===== config.mk =====
export PLATFORM = ihp-sg13g2
export DESIGN_NAME = sc_road_engine
export DESIGN_NICKNAME = d
export VERILOG_FILES = /design/src/rtl/sc_road_engine.sv
export SDC_FILE = /design/constraint.sdc
export NUM_CORES = 1
export LEC_CHECK = 0
export ABC_CLOCK_PERIOD_IN_PS = 2450
export BUFFER_PORTS_ARGS = -buffer_cell sg13g2_buf_4
export CAP_MARGIN = 20
export CORE_MARGIN = 24
export CORE_UTILIZATION = 30
export CTS_CLUSTER_SIZE = 4
export DETAILED_ROUTE_END_ITERATION = 12
export GPL_TIMING_DRIVEN = 1
export PLACE_DENSITY = 0.45
export SLEW_MARGIN = 20
export SYNTH_ARGS = -nofsm -noshare
export SYNTH_HDL_FRONTEND = slang
export SYNTH_SLANG_ARGS = --single-unit

===== constraint.sdc =====
create_clock -name SC_ROAD_ENGINE_CLOCK_50 -period 2.45 [get_ports SC_ROAD_ENGINE_CLOCK_50]
set_input_delay 0.1225 -clock SC_ROAD_ENGINE_CLOCK_50 [delete_from_list [all_inputs] [get_ports SC_ROAD_ENGINE_CLOCK_50]]
set_output_delay 0.1225 -clock SC_ROAD_ENGINE_CLOCK_50 [all_outputs]
set_load 0.05 [all_outputs]

===== src/rtl/sc_road_engine.sv =====
// Road-fighter playfield engine: scrolls a ROWS x COLS environment, steers a one-hot car on
// row 0, and tracks collision, score, level and game state behind a flattened frame bus.
module sc_road_engine #(
   parameter int ROWS       = 8,
   parameter int COLS       = 8,
   parameter int SCORE_W    = 8,
   parameter int LVL1_SCORE = 16,
   parameter int LVL2_SCORE = 32,
   parameter int WIN_SCORE  = 64,
   parameter int TICK_L0    = 25000000,
   parameter int TICK_L1    = 12500000,
   parameter int TICK_L2    = 6250000
) (
   input  logic                 SC_ROAD_ENGINE_CLOCK_50,
   input  logic                 SC_ROAD_ENGINE_RESET_InLow,
   input  logic                 SC_ROAD_ENGINE_START_In,
   input  logic                 SC_ROAD_ENGINE_LEFT_In,
   input  logic                 SC_ROAD_ENGINE_RIGHT_In,
   input  logic [COLS-1:0]      SC_ROAD_ENGINE_ROWGEN_InBus,
   output logic [ROWS*COLS-1:0] SC_ROAD_ENGINE_FRAME_OutBus,
   output logic                 SC_ROAD_ENGINE_SCROLL_Out,
   output logic [1:0]           SC_ROAD_ENGINE_STATE_OutBus,
   output logic [1:0]           SC_ROAD_ENGINE_LEVEL_OutBus,
   output logic [SCORE_W-1:0]   SC_ROAD_ENGINE_SCORE_OutBus
);

   localparam int TICK_MAX01 = (TICK_L0 > TICK_L1) ? TICK_L0 : TICK_L1;
   localparam int TICK_MAX   = (TICK_MAX01 > TICK_L2) ? TICK_MAX01 : TICK_L2;
   localparam int TICK_W     = $clog2(TICK_MAX);
   localparam logic [COLS-1:0] CAR_CTR = {{(COLS-1){1'b0}}, 1'b1} << (COLS/2);

   typedef enum logic [1:0] {
      ST_IDLE = 2'b00,
      ST_PLAY = 2'b01,
      ST_LOSE = 2'b10,
      ST_WIN  = 2'b11
   } state_t;

   function automatic logic [1:0] level_of(input logic [SCORE_W-1:0] score);
      logic [1:0] lv;
      if (score < SCORE_W'(LVL1_SCORE)) begin
         lv = 2'd0;
      end else if (score < SCORE_W'(LVL2_SCORE)) begin
         lv = 2'd1;
      end else begin
         lv = 2'd2;
      end
      return lv;
   endfunction

   function automatic logic [TICK_W-1:0] last_tick(input logic [1:0] lv);
      logic [TICK_W-1:0] lt;
      case (lv)
         2'd0:    lt = TICK_W'(TICK_L0 - 1);
         2'd1:    lt = TICK_W'(TICK_L1 - 1);
         default: lt = TICK_W'(TICK_L2 - 1);
      endcase
      return lt;
   endfunction

   state_t                      r_state;
   logic [ROWS-1:0][COLS-1:0]   r_env;
   logic [COLS-1:0]             r_car;
   logic [SCORE_W-1:0]          r_score;
   logic [TICK_W-1:0]           r_tick;
   logic                        r_scroll;
   logic                        r_start_q, r_start_prev;
   logic                        r_left_q, r_left_prev;
   logic                        r_right_q, r_right_prev;

   state_t                      w_state_nxt;
   logic [ROWS-1:0][COLS-1:0]   w_env_nxt;
   logic [COLS-1:0]             w_car_nxt;
   logic [SCORE_W-1:0]          w_score_nxt;
   logic [TICK_W-1:0]           w_tick_nxt;
   logic                        w_scroll_nxt;
   logic                        w_start_edge, w_left_edge, w_right_edge;
   logic                        w_hit, w_win;
   logic [ROWS*COLS-1:0]        w_car_ext;

   assign w_start_edge = r_start_q & ~r_start_prev;
   assign w_left_edge  = r_left_q  & ~r_left_prev;
   assign w_right_edge = r_right_q & ~r_right_prev;
   assign w_hit        = |(r_env[0] & r_car);
   assign w_win        = (r_score == SCORE_W'(WIN_SCORE));

   // Button sample and previous-value registers; resetting to 1 hides a button held through reset.
   always_ff @(posedge SC_ROAD_ENGINE_CLOCK_50 or negedge SC_ROAD_ENGINE_RESET_InLow) begin
      if (!SC_ROAD_ENGINE_RESET_InLow) begin
         r_start_q    <= 1'b1;
         r_start_prev <= 1'b1;
         r_left_q     <= 1'b1;
         r_left_prev  <= 1'b1;
         r_right_q    <= 1'b1;
         r_right_prev <= 1'b1;
      end else begin
         r_start_q    <= SC_ROAD_ENGINE_START_In;
         r_start_prev <= r_start_q;
         r_left_q     <= SC_ROAD_ENGINE_LEFT_In;
         r_left_prev  <= r_left_q;
         r_right_q    <= SC_ROAD_ENGINE_RIGHT_In;
         r_right_prev <= r_right_q;
      end
   end

   // Game FSM next-state, playfield shift, car movement and tick counting.
   always_comb begin
      w_state_nxt = r_state;
      w_env_nxt   = r_env;
      w_car_nxt   = r_car;
      w_score_nxt = r_score;
      w_tick_nxt  = r_tick;
      case (r_state)
         ST_IDLE: begin
            w_env_nxt   = {(ROWS*COLS){1'b0}};
            w_car_nxt   = CAR_CTR;
            w_score_nxt = {SCORE_W{1'b0}};
            w_tick_nxt  = {TICK_W{1'b0}};
            if (w_start_edge) begin
               w_state_nxt = ST_PLAY;
            end else begin
               w_state_nxt = ST_IDLE;
            end
         end
         ST_PLAY: begin
            // r_scroll mirrors (tick >= P-1) for this cycle, so it doubles as the scroll strobe
            if (r_scroll) begin
               w_tick_nxt  = {TICK_W{1'b0}};
               w_score_nxt = r_score + {{(SCORE_W-1){1'b0}}, 1'b1};
               for (int k = 0; k < ROWS-1; k++) begin
                  w_env_nxt[k] = r_env[k+1];
               end
               w_env_nxt[ROWS-1] = SC_ROAD_ENGINE_ROWGEN_InBus;
            end else begin
               w_tick_nxt = r_tick + {{(TICK_W-1){1'b0}}, 1'b1};
            end
            if (w_left_edge && !w_right_edge && !r_car[COLS-1]) begin
               w_car_nxt = {r_car[COLS-2:0], 1'b0};
            end else if (w_right_edge && !w_left_edge && !r_car[0]) begin
               w_car_nxt = {1'b0, r_car[COLS-1:1]};
            end else begin
               w_car_nxt = r_car;
            end
            if (w_hit) begin
               w_state_nxt = ST_LOSE;
            end else if (w_win) begin
               w_state_nxt = ST_WIN;
            end else begin
               w_state_nxt = ST_PLAY;
            end
         end
         ST_LOSE, ST_WIN: begin
            if (w_start_edge) begin
               w_env_nxt   = {(ROWS*COLS){1'b0}};
               w_car_nxt   = CAR_CTR;
               w_score_nxt = {SCORE_W{1'b0}};
               w_tick_nxt  = {TICK_W{1'b0}};
               w_state_nxt = ST_PLAY;
            end else begin
               w_state_nxt = r_state;
            end
         end
         default: begin
            w_state_nxt = ST_IDLE;
         end
      endcase
   end

   // Scroll strobe is precomputed from next-cycle state so the output can be a plain flop.
   assign w_scroll_nxt = (w_state_nxt == ST_PLAY) &&
                         (w_tick_nxt >= last_tick(level_of(w_score_nxt)));

   // Game state registers.
   always_ff @(posedge SC_ROAD_ENGINE_CLOCK_50 or negedge SC_ROAD_ENGINE_RESET_InLow) begin
      if (!SC_ROAD_ENGINE_RESET_InLow) begin
         r_state  <= ST_IDLE;
         r_env    <= {(ROWS*COLS){1'b0}};
         r_car    <= CAR_CTR;
         r_score  <= {SCORE_W{1'b0}};
         r_tick   <= {TICK_W{1'b0}};
         r_scroll <= 1'b0;
      end else begin
         r_state  <= w_state_nxt;
         r_env    <= w_env_nxt;
         r_car    <= w_car_nxt;
         r_score  <= w_score_nxt;
         r_tick   <= w_tick_nxt;
         r_scroll <= w_scroll_nxt;
      end
   end

   assign w_car_ext                   = {{((ROWS-1)*COLS){1'b0}}, r_car};
   assign SC_ROAD_ENGINE_FRAME_OutBus = r_env | w_car_ext;
   assign SC_ROAD_ENGINE_SCROLL_Out   = r_scroll;
   assign SC_ROAD_ENGINE_STATE_OutBus = r_state;
   assign SC_ROAD_ENGINE_LEVEL_OutBus = level_of(r_score);
   assign SC_ROAD_ENGINE_SCORE_OutBus = r_score;

endmodule


==> results of run 1 <==
## registers in the layout, summed over array words and instances (netlist names)
signal / flops
SC_ROAD_ENGINE_STATE_OutBus: 2
r_start_q: 1
r_right_q: 1
r_left_prev: 1
r_start_prev: 1
r_env: 64
r_left_q: 1
r_car: 8
SC_ROAD_ENGINE_SCORE_OutBus: 8
r_tick: 25
SC_ROAD_ENGINE_SCROLL_Out: 1
r_right_prev: 1
## critical path, stage by stage, from the launching register on
cell,delay [ns]
dfrbpq_1,0.25
nand4_1,0.37
buf_1,0.17
nor4_2,0.23
and2_1,0.19
nand2_2,0.07
or4_1,0.20
o21ai_1,0.06
nand3_1,0.10
or4_1,0.17
o21ai_1,0.09
## layout by cell type (no fill, tap or decap), types with 4 or more instances in the layout
master         instances
buf_16                16
nand3_1               24
o21ai_1               47
a21oi_1               26
dfrbpq_1             114
a21o_1                 5
mux2_1                 7
nand4_1               16
nor3_1                 8
nand2_1               33
dlygate4sd3_1         12
nand2b_1               8
nor2b_1                4
inv_1                109
and2_1                15
buf_8                 33
nor4_1                 7
a22oi_1               76
buf_4                 90
nor2_1                13
or2_1                 11
and3_1                 4
a221oi_1               4
buf_1                 56
## area by class of cell
cell class	instances	area [µm²]	area share
Multi-Input combinational cell	333	3360	0.259
Clock inverter	14	76.2	0.00587
Clock buffer	49	1500	0.116
Inverter	96	528	0.0407
Timing Repair Buffer	160	1930	0.148
Sequential cell	114	5580	0.430
## kinds of logic after synthesis
kind of cell,count (synthesis)
xor+xnor,4
compound gates,159
mux,7
buf+inv,196
simple gates,163
flops,114
## worst max-delay path by stage
stage	startpoint	end	slack, ns	cells after the start
after floorplan	SC_ROAD_ENGINE_SCORE_OutBus[5]$_DFF_PN0_	SC_ROAD_ENGINE_SCROLL_Out$_DFF_PN0_	0.57	12
after global placement	SC_ROAD_ENGINE_STATE_OutBus[0]$_DFF_PN0_	SC_ROAD_ENGINE_SCROLL_Out$_DFF_PN0_	0.45	10
after detailed placement	SC_ROAD_ENGINE_STATE_OutBus[0]$_DFF_PN0_	SC_ROAD_ENGINE_SCROLL_Out$_DFF_PN0_	0.41	10
after CTS	SC_ROAD_ENGINE_STATE_OutBus[0]$_DFF_PN0_	SC_ROAD_ENGINE_SCROLL_Out$_DFF_PN0_	0.41	10
after global routing	r_tick[0]$_DFF_PN0_	SC_ROAD_ENGINE_SCROLL_Out$_DFF_PN0_	0.26	10
final	r_tick[1]$_DFF_PN0_	SC_ROAD_ENGINE_SCROLL_Out$_DFF_PN0_	0.41	10
## per-layer routing
metal / vias up / wire length (µm)
Metal1: 2467 / -
Metal2: 2224 / 12300
Metal3: 98 / 10700
Metal4: 2 / 391
Metal5: - / 6
## power by group
group          switching (W)  internal [W]
logic               0.000229      0.000158
registers          0.0000834       0.00266
clock network       0.000771       0.00195
total                0.00108       0.00476
## stage by stage
step | util | hold WS, ns | total power [W]
final | 0.386 | 0.201 | 0.00585
after global routing | 0.386 | 0.212 | 0.00604
after CTS | 0.386 | 0.204 | 0.00589
after detailed placement | 0.333 | 0.203 | 0.00314
after global placement | 0.333 | 0.199 | 0.00313
after floorplan | - | 0.173 | 0.00300
==> results.cfg, run 1 <==
[cts]
cts_tree = built
holdBufCountCts = 12
clk_latency_ns = 0.36
cts.repair.resized = 0
h-tree-depth = 5
clockBufferDepth = 3
cts.sinks = 114
cts_setup_buffers = 0
cts_made_buffers = 49
clkSlewWorstSetupHoldPaths_ns = 0.03
cts_root_buffer = buf_8

[detailed_routing]
first_pass_iters = 4
drc = 0
wl_per_cell_um = 30.5
postRouteAntennaNets = 0
drtIter0Drc = 255
vias = 4791
avgViaCountPerCell = 6.25
routed_wl_um = 23400

[min_path]
hold_path_startpoint = r_right_q$_DFF_PN1_
hold_path_depth = 0
hold_path_end = r_right_prev$_DFF_PN1_
hold_path.class = flop to flop

[pwr]
leakagePower_nw = 1380
power.density_nw_per_um2 = 451
vdd_drop_max_v = 0.00612

[outcome]
status = finished with violations
violations = fanout limit

[synth]
synth_xor_xnor_area_share = 0.00564
yosys_register_bits = 114
synth_area_um2 = 10300
synth.area.top_cells = dfrbpq_1 54%, a22oi_1 8.0%, buf_1 5.8%
syn_inst = 643
synthMuxAreaShare = 0.0123
synth_most_common_cell = dfrbpq_1
synthFlopType = dfrbpq_1
syn_nets = 656
synth-compound-area-share = 0.158
yosys.area_share.simple = 0.150
ys_types = 37
ys.warnings.count = 1
ys_seq_area_frac = 0.542
synth_comb_area_leader = compound AO/OA/AOI/OAI gates
syn_area_per_cell_um2 = 16.0
synth_top_area_frac = 0.542
synth_top_area_cell = dfrbpq_1
ys_top_cells_by_count = 114 x dfrbpq_1, 95 x inv_1, 82 x buf_1, 76 x a22oi_1, 47 x o21ai_1

[setup_path]
r2r_start = r_tick[1]$_DFF_PN0_
ff2ff_setup_slack_ns = 0.41
critPathArrivalTime_ns = 2.27
required_ns = 2.68
worstSetupEndpointType = flop
crit_fanout = 8
r2r_cells = 10
cp-start-kind = flop
critPathKind = flop to flop
timing.rr.end = SC_ROAD_ENGINE_SCROLL_Out$_DFF_PN0_

[finish]
fillCellCount = 2117
area_growth_pct = 26.0
final_cell_count_no_fill = 766
finalInstanceArea_um2 = 13000
nNetsFinal = 767
antenna_cells = 0
drive_gt1_frac = 0.200

[sta]
setup_slack_ns = 0.407
hold_viol = 0
fmax_mhz = 490
fin_crit_ns = 2.04
maxSlewViolCount = 0
tightest_slew_ns = 0.422
fin_crit_sh = 0.834
drv_fanout = 1
slew_headroom = 0.832
setup_viol = 0
skew_ns = 0.00454
grt_setup_unrepaired = no
final.setup.tns_ns = 0

[grt]
grt.metal2_usage = 0.140
grt_pass1_vias = 4995
grt_max_degree = 17
grt_overflow_total = 0
top_usage_layer = Metal2
grt_pass1_wl_um = 36000
grt_use_metal3 = 0.0953
antenna_found_initial = 0
track_usage = 0.0578
metal4_usage = 0.000160

[die]
die_area_um2 = 54400
io_pins = 90
die_w_um = 233
core_um2 = 33600
nWellTaps = 0
start_util = 0.306
std_cell_rows = 48
fp.dieH_um = 233

[run]
drv_cap = 0

[placed_design]
placed_cells = 691
portBuffers = 89
placed_area_um2 = 11200
hpwl_um = 17700
dp_slack_ns = 0.408
place_congestion = 0.522
(Power assumes the default switching activity.)
==> inputs of run 2 (changes only) <==
--- a/config.mk
+++ b/config.mk
@@ -5,7 +5,7 @@
 export SDC_FILE = /design/constraint.sdc
 export NUM_CORES = 1
 export LEC_CHECK = 0
-export ABC_CLOCK_PERIOD_IN_PS = 2450
+export ABC_CLOCK_PERIOD_IN_PS = 2110
 export BUFFER_PORTS_ARGS = -buffer_cell sg13g2_buf_4
 export CAP_MARGIN = 20
 export CORE_MARGIN = 24
==> constraint.sdc (replaced) <==
create_clock -name SC_ROAD_ENGINE_CLOCK_50 -period 2.11 [get_ports SC_ROAD_ENGINE_CLOCK_50]
set_input_delay 0.1055 -clock SC_ROAD_ENGINE_CLOCK_50 [delete_from_list [all_inputs] [get_ports SC_ROAD_ENGINE_CLOCK_50]]
set_output_delay 0.1055 -clock SC_ROAD_ENGINE_CLOCK_50 [all_outputs]
set_load 0.05 [all_outputs]
==> results.cfg, run 2 (synthesized netlist as in run 1, its figures left out) <==
[grt]
grt_max_degree = 17
grt_pass1_vias = 5078
grt_overflow_total = 0
grt_pass1_wl_um = 35500
antenna_found_initial = 0
track_usage = 0.0570

[sta]
grt_setup_unrepaired = no
slew_headroom = 0.825
tightest_slew_ns = 0.439
setup_viol = 0
hold_ws_ns = 0.105
drv_fanout = 1
final.setup.tns_ns = 0
skew_ns = 0.00459
maxSlewViolCount = 0
fin_crit_ns = 1.86
fmax_mhz = 537
fin_crit_sh = 0.882
hold_viol = 0

[die]
core_um2 = 33600
die_w_um = 233
die_area_um2 = 54400
std_cell_rows = 48
start_util = 0.306
io_pins = 90
nWellTaps = 0
fp.dieH_um = 233

[setup_path]
path_buf_inv = 1
cp_top_family = compound AO/OA/AOI/OAI gates
cp-start-kind = flop
slowest_delay_ns = 0.32
crit_chain = nor2b_1 -> buf_1 -> o21ai_1 -> a22oi_1 -> a21oi_2 -> or2_1 -> a22oi_1 -> o21ai_1 -> a221oi_1 -> o21ai_1
cp_common_cell = o21ai_1
slowest_stage = a22oi_1
crit_fanout = 8
required_ns = 2.36
critPathArrivalTime_ns = 2.11
critPathKind = flop to flop
worstSetupEndpointType = flop

[cts]
clk_latency_ns = 0.37
cts_root_buffer = buf_8
cts_made_buffers = 49
holdBufCountCts = 11
cts.sinks = 114
h-tree-depth = 5
clkSlewWorstSetupHoldPaths_ns = 0.02
clockBufferDepth = 3
cts_tree = built
cts_setup_buffers = 0
cts.repair.resized = 0

[finish]
finalInstanceArea_um2 = 13000
fillCellCount = 2092
largest_register_ffs = 64
nNetsFinal = 775
most-common-layout-cells = 114 x dfrbpq_1, 109 x inv_1, 90 x buf_4
area_growth_pct = 26.5
regMostFlops = r_env
drive_gt1_frac = 0.202
final_common_cell = dfrbpq_1
antenna_cells = 0
reg.largest.list = r_env x64, r_tick x25

[outcome]
violations = fanout limit
status = finished with violations

[placed_design]
place_congestion = 0.517
placed_area_um2 = 11300
hpwl_um = 17600
portBuffers = 89

[min_path]
hold_path.class = input pin to async pin

[detailed_routing]
wl_per_cell_um = 29.7
drtIter0Drc = 172
first_pass_iters = 4
vias = 4859
avgViaCountPerCell = 6.28
postRouteAntennaNets = 0
drc = 0
routed_wl_um = 23000

[run]
drv_cap = 0

[pwr]
vdd_drop_max_v = 0.00781
leakagePower_nw = 1380
power.density_nw_per_um2 = 521
-- run 2: routing by layer --
| layer | up-vias | GRT usage | wire length, µm |
|---|---|---|---|
| Metal5 | - | 0 | 3 |
| Metal4 | 4 | 0.000320 | 274 |
| Metal3 | 77 | 0.0963 | 10800 |
| Metal2 | 2297 | 0.135 | 11800 |
| Metal1 | 2481 | - | - |
-- run 2: worst reg2reg max path: cells and delay by family, from the launching register on --
family	cells	stage delay [ns]
AOI/OAI and AO/OA	7	1.02
DFF	1	0.21
buffers and inverters	1	0.20
and+or+nand+nor	2	0.33
-- run 2: area by class of cell --
| type | count | area [µm²] | share of cell area |
|---|---|---|---|
| Clock buffer | 49 | 1500 | 0.115 |
| Clock inverter | 14 | 76.2 | 0.00585 |
| Inverter | 96 | 528 | 0.0405 |
| Multi-Input combinational cell | 333 | 3360 | 0.258 |
| Sequential cell | 114 | 5580 | 0.429 |
| Timing Repair Buffer | 168 | 1980 | 0.152 |
-- run 2: worst paths after layout --
check                                                                     from                                          to  slack, ns  depth (start not counted)
max in group asynchronous                           SC_ROAD_ENGINE_RESET_InLow  SC_ROAD_ENGINE_SCORE_OutBus[1]$_DFFE_PN0P_       1.53                          4
min                                                 SC_ROAD_ENGINE_RESET_InLow                         r_tick[0]$_DFF_PN0_       0.10                          2
min in group SC_ROAD_ENGINE_CLOCK_50                       r_right_q$_DFF_PN1_                      r_right_prev$_DFF_PN1_       0.20                          0
max                                   SC_ROAD_ENGINE_STATE_OutBus[0]$_DFF_PN0_         SC_ROAD_ENGINE_SCROLL_Out$_DFF_PN0_       0.25                         10
max reg2reg                           SC_ROAD_ENGINE_STATE_OutBus[0]$_DFF_PN0_         SC_ROAD_ENGINE_SCROLL_Out$_DFF_PN0_       0.25                         10
min reg2reg                                                r_right_q$_DFF_PN1_                      r_right_prev$_DFF_PN1_       0.20                          0
-- run 2: power by group --
group | internal (W) | switching, W | total, W
logic | 0.000183 | 0.000272 | 0.000455
registers | 0.00309 | 0.0000977 | 0.00318
clock network | 0.00226 | 0.000887 | 0.00315
total | 0.00553 | 0.00126 | 0.00679
-- run 2: metrics by stage --
step           total power [W]   util  instances  setup WS [ns]
6_report               0.00679  0.388        774          0.249
5_1_grt                0.00700  0.388        774         0.0534
4_1_cts                0.00682  0.388        774          0.225
3_5_place_dp           0.00365  0.335        700          0.235
3_3_place_gp           0.00364  0.335        700          0.252
2_1_floorplan          0.00348      -        643          0.234
==> inputs of run 3 (changes only) <==
--- a/config.mk
+++ b/config.mk
@@ -8,7 +8,7 @@
 export ABC_CLOCK_PERIOD_IN_PS = 2110
 export BUFFER_PORTS_ARGS = -buffer_cell sg13g2_buf_4
 export CAP_MARGIN = 20
-export CORE_MARGIN = 24
+export CORE_MARGIN = 20
 export CORE_UTILIZATION = 30
 export CTS_CLUSTER_SIZE = 4
 export DETAILED_ROUTE_END_ITERATION = 12
==> results.cfg, run 3 (synthesized netlist as in run 1, its figures left out) <==
[outcome]
status = finished with violations
violations = fanout limit

[finish]
fillCellCount = 2093
multi_input_area_um2 = 3360
final_cell_count_no_fill = 776
final_common_cell = dfrbpq_1
nNetsFinal = 777
drive_gt1_frac = 0.215
seq_area_um2 = 5580
area_growth_pct = 27.4
reg.largest.list = r_env x64, r_tick x25
antenna_cells = 0
regMostFlops = r_env
most-common-layout-cells = 114 x dfrbpq_1, 109 x inv_1, 90 x buf_4
largest_register_ffs = 64
finalInstanceArea_um2 = 13100

[die]
std_cell_rows = 48
die_w_um = 225
core_um2 = 33500
nWellTaps = 0
start_util = 0.307
io_pins = 90
die_area_um2 = 50800
fp.dieH_um = 225

[detailed_routing]
avgViaCountPerCell = 6.11
wl_per_cell_um = 28.7
drtIter0Drc = 185
first_pass_iters = 4
postRouteAntennaNets = 0
drc = 0
routed_wl_um = 22300
vias = 4740

[placed_design]
portBuffers = 89
placed_cells = 701
place_congestion = 0.532
placed_area_um2 = 11300
hpwl_um = 17000

[grt]
grt_overflow_total = 0
antenna_found_initial = 0
grt_pass1_vias = 5124
grt_pass1_wl_um = 35300
track_usage = 0.0595
grt_max_degree = 17

[setup_path]
required_ns = 2.35
cp-start-kind = flop
crit_chain = nand4_1 -> buf_1 -> nor2_2 -> and4_1 -> and3_1 -> a21oi_1 -> o21ai_1 -> a22oi_1 -> or4_1 -> o21ai_1
worstSetupEndpointType = flop
crit_fanout = 8
cp_common_cell = o21ai_1
critPathKind = flop to flop
slowest_stage = dfrbpq_1
critPathArrivalTime_ns = 2.06
slowest_delay_ns = 0.25

[sta]
fmax_mhz = 550
drv_fanout = 1
slew_headroom = 0.850
grt_setup_unrepaired = no
tightest_slew_ns = 0.377
fin_crit_sh = 0.861
skew_ns = 0.00802
hold_viol = 0
maxSlewViolCount = 0
setup_viol = 0
fin_crit_ns = 1.82
final.setup.tns_ns = 0

[pwr]
p_int_w = 0.00553
power.density_nw_per_um2 = 517
p_clk_frac = 0.465
leakagePower_nw = 1370
switching_power_w = 0.00125
vdd_drop_max_v = 0.00789
combPwrFrac = 0.066
p_sw_frac = 0.185
p_seq_frac = 0.469
power_w = 0.00679

[cts]
clk_latency_ns = 0.37
clkSlewWorstSetupHoldPaths_ns = 0.03
cts_root_buffer = buf_8
cts_tree = built
h-tree-depth = 5
cts_made_buffers = 49
cts.repair.resized = 0
cts.sinks = 114
clockBufferDepth = 3

[run]
drv_cap = 0

[min_path]
hold_path.class = flop to flop
==> run 3: area by class of cell <==
type | instances | share of cell area
Sequential cell | 114 | 0.426
Multi-Input combinational cell | 333 | 0.256
Timing Repair Buffer | 170 | 0.158
Clock buffer | 49 | 0.115
Inverter | 96 | 0.0402
Clock inverter | 14 | 0.00581
==> run 3: repair_timing <==
item | 4_1_cts | 5_1_grt
hold buffers | 12 | 0
setup buffers | 0 | 0
hold endpoints to repair | 12 | 0
==> run 3: path summary, 6_finish.rpt <==
kind | from | end | slack, ns | depth (start not counted)
min reg2reg | r_left_q$_DFF_PN1_ | r_left_prev$_DFF_PN1_ | 0.20 | 0
max | r_tick[1]$_DFF_PN0_ | SC_ROAD_ENGINE_SCROLL_Out$_DFF_PN0_ | 0.29 | 10
min | r_left_q$_DFF_PN1_ | r_left_prev$_DFF_PN1_ | 0.20 | 0
max reg2reg | r_tick[1]$_DFF_PN0_ | SC_ROAD_ENGINE_SCROLL_Out$_DFF_PN0_ | 0.29 | 10
max in group asynchronous | SC_ROAD_ENGINE_RESET_InLow | r_start_q$_DFF_PN1_ | 1.04 | 5
min in group asynchronous | SC_ROAD_ENGINE_RESET_InLow | r_env[56]$_DFFE_PN0P_ | 0.34 | 2
==> run 3: power groups by stage <==
stage / registers, W / logic [W] / clock network (W)
6_report: 0.00318 / 0.000446 / 0.00316
4_1_cts: 0.00318 / 0.000454 / 0.00319
3_3_place_gp: 0.00320 / 0.000435 / 0
5_1_grt: 0.00320 / 0.000494 / 0.00332
2_1_floorplan: 0.00317 / 0.000314 / 0
3_5_place_dp: 0.00321 / 0.000436 / 0
==> run 3: worst max-delay path: cells and delay by family (launching register included) <==
| kind | cells | cell delay (ns) |
|---|---|---|
| AND/OR/NAND/NOR | 5 | 0.89 |
| AO/OA/AOI/OAI | 4 | 0.36 |
| flip-flops | 1 | 0.25 |
| buffers and inverters | 1 | 0.20 |
==> run 3: metrics by stage <==
stage | util | setup slack, ns | hold slack (ns)
after floorplan | - | 0.234 | 0.156
after global placement | 0.338 | 0.295 | 0.195
after detailed placement | 0.338 | 0.303 | 0.200
after CTS | 0.391 | 0.301 | 0.205
after global routing | 0.391 | 0.113 | 0.210
final | 0.391 | 0.293 | 0.204
==> run 3: metal layers <==
metal,GRT usage,vias up,wire length (µm)
Metal1,-,2488,-
Metal5,0,-,0
Metal2,0.137,2189,11200
Metal3,0.105,63,10800
Metal4,0,0,282
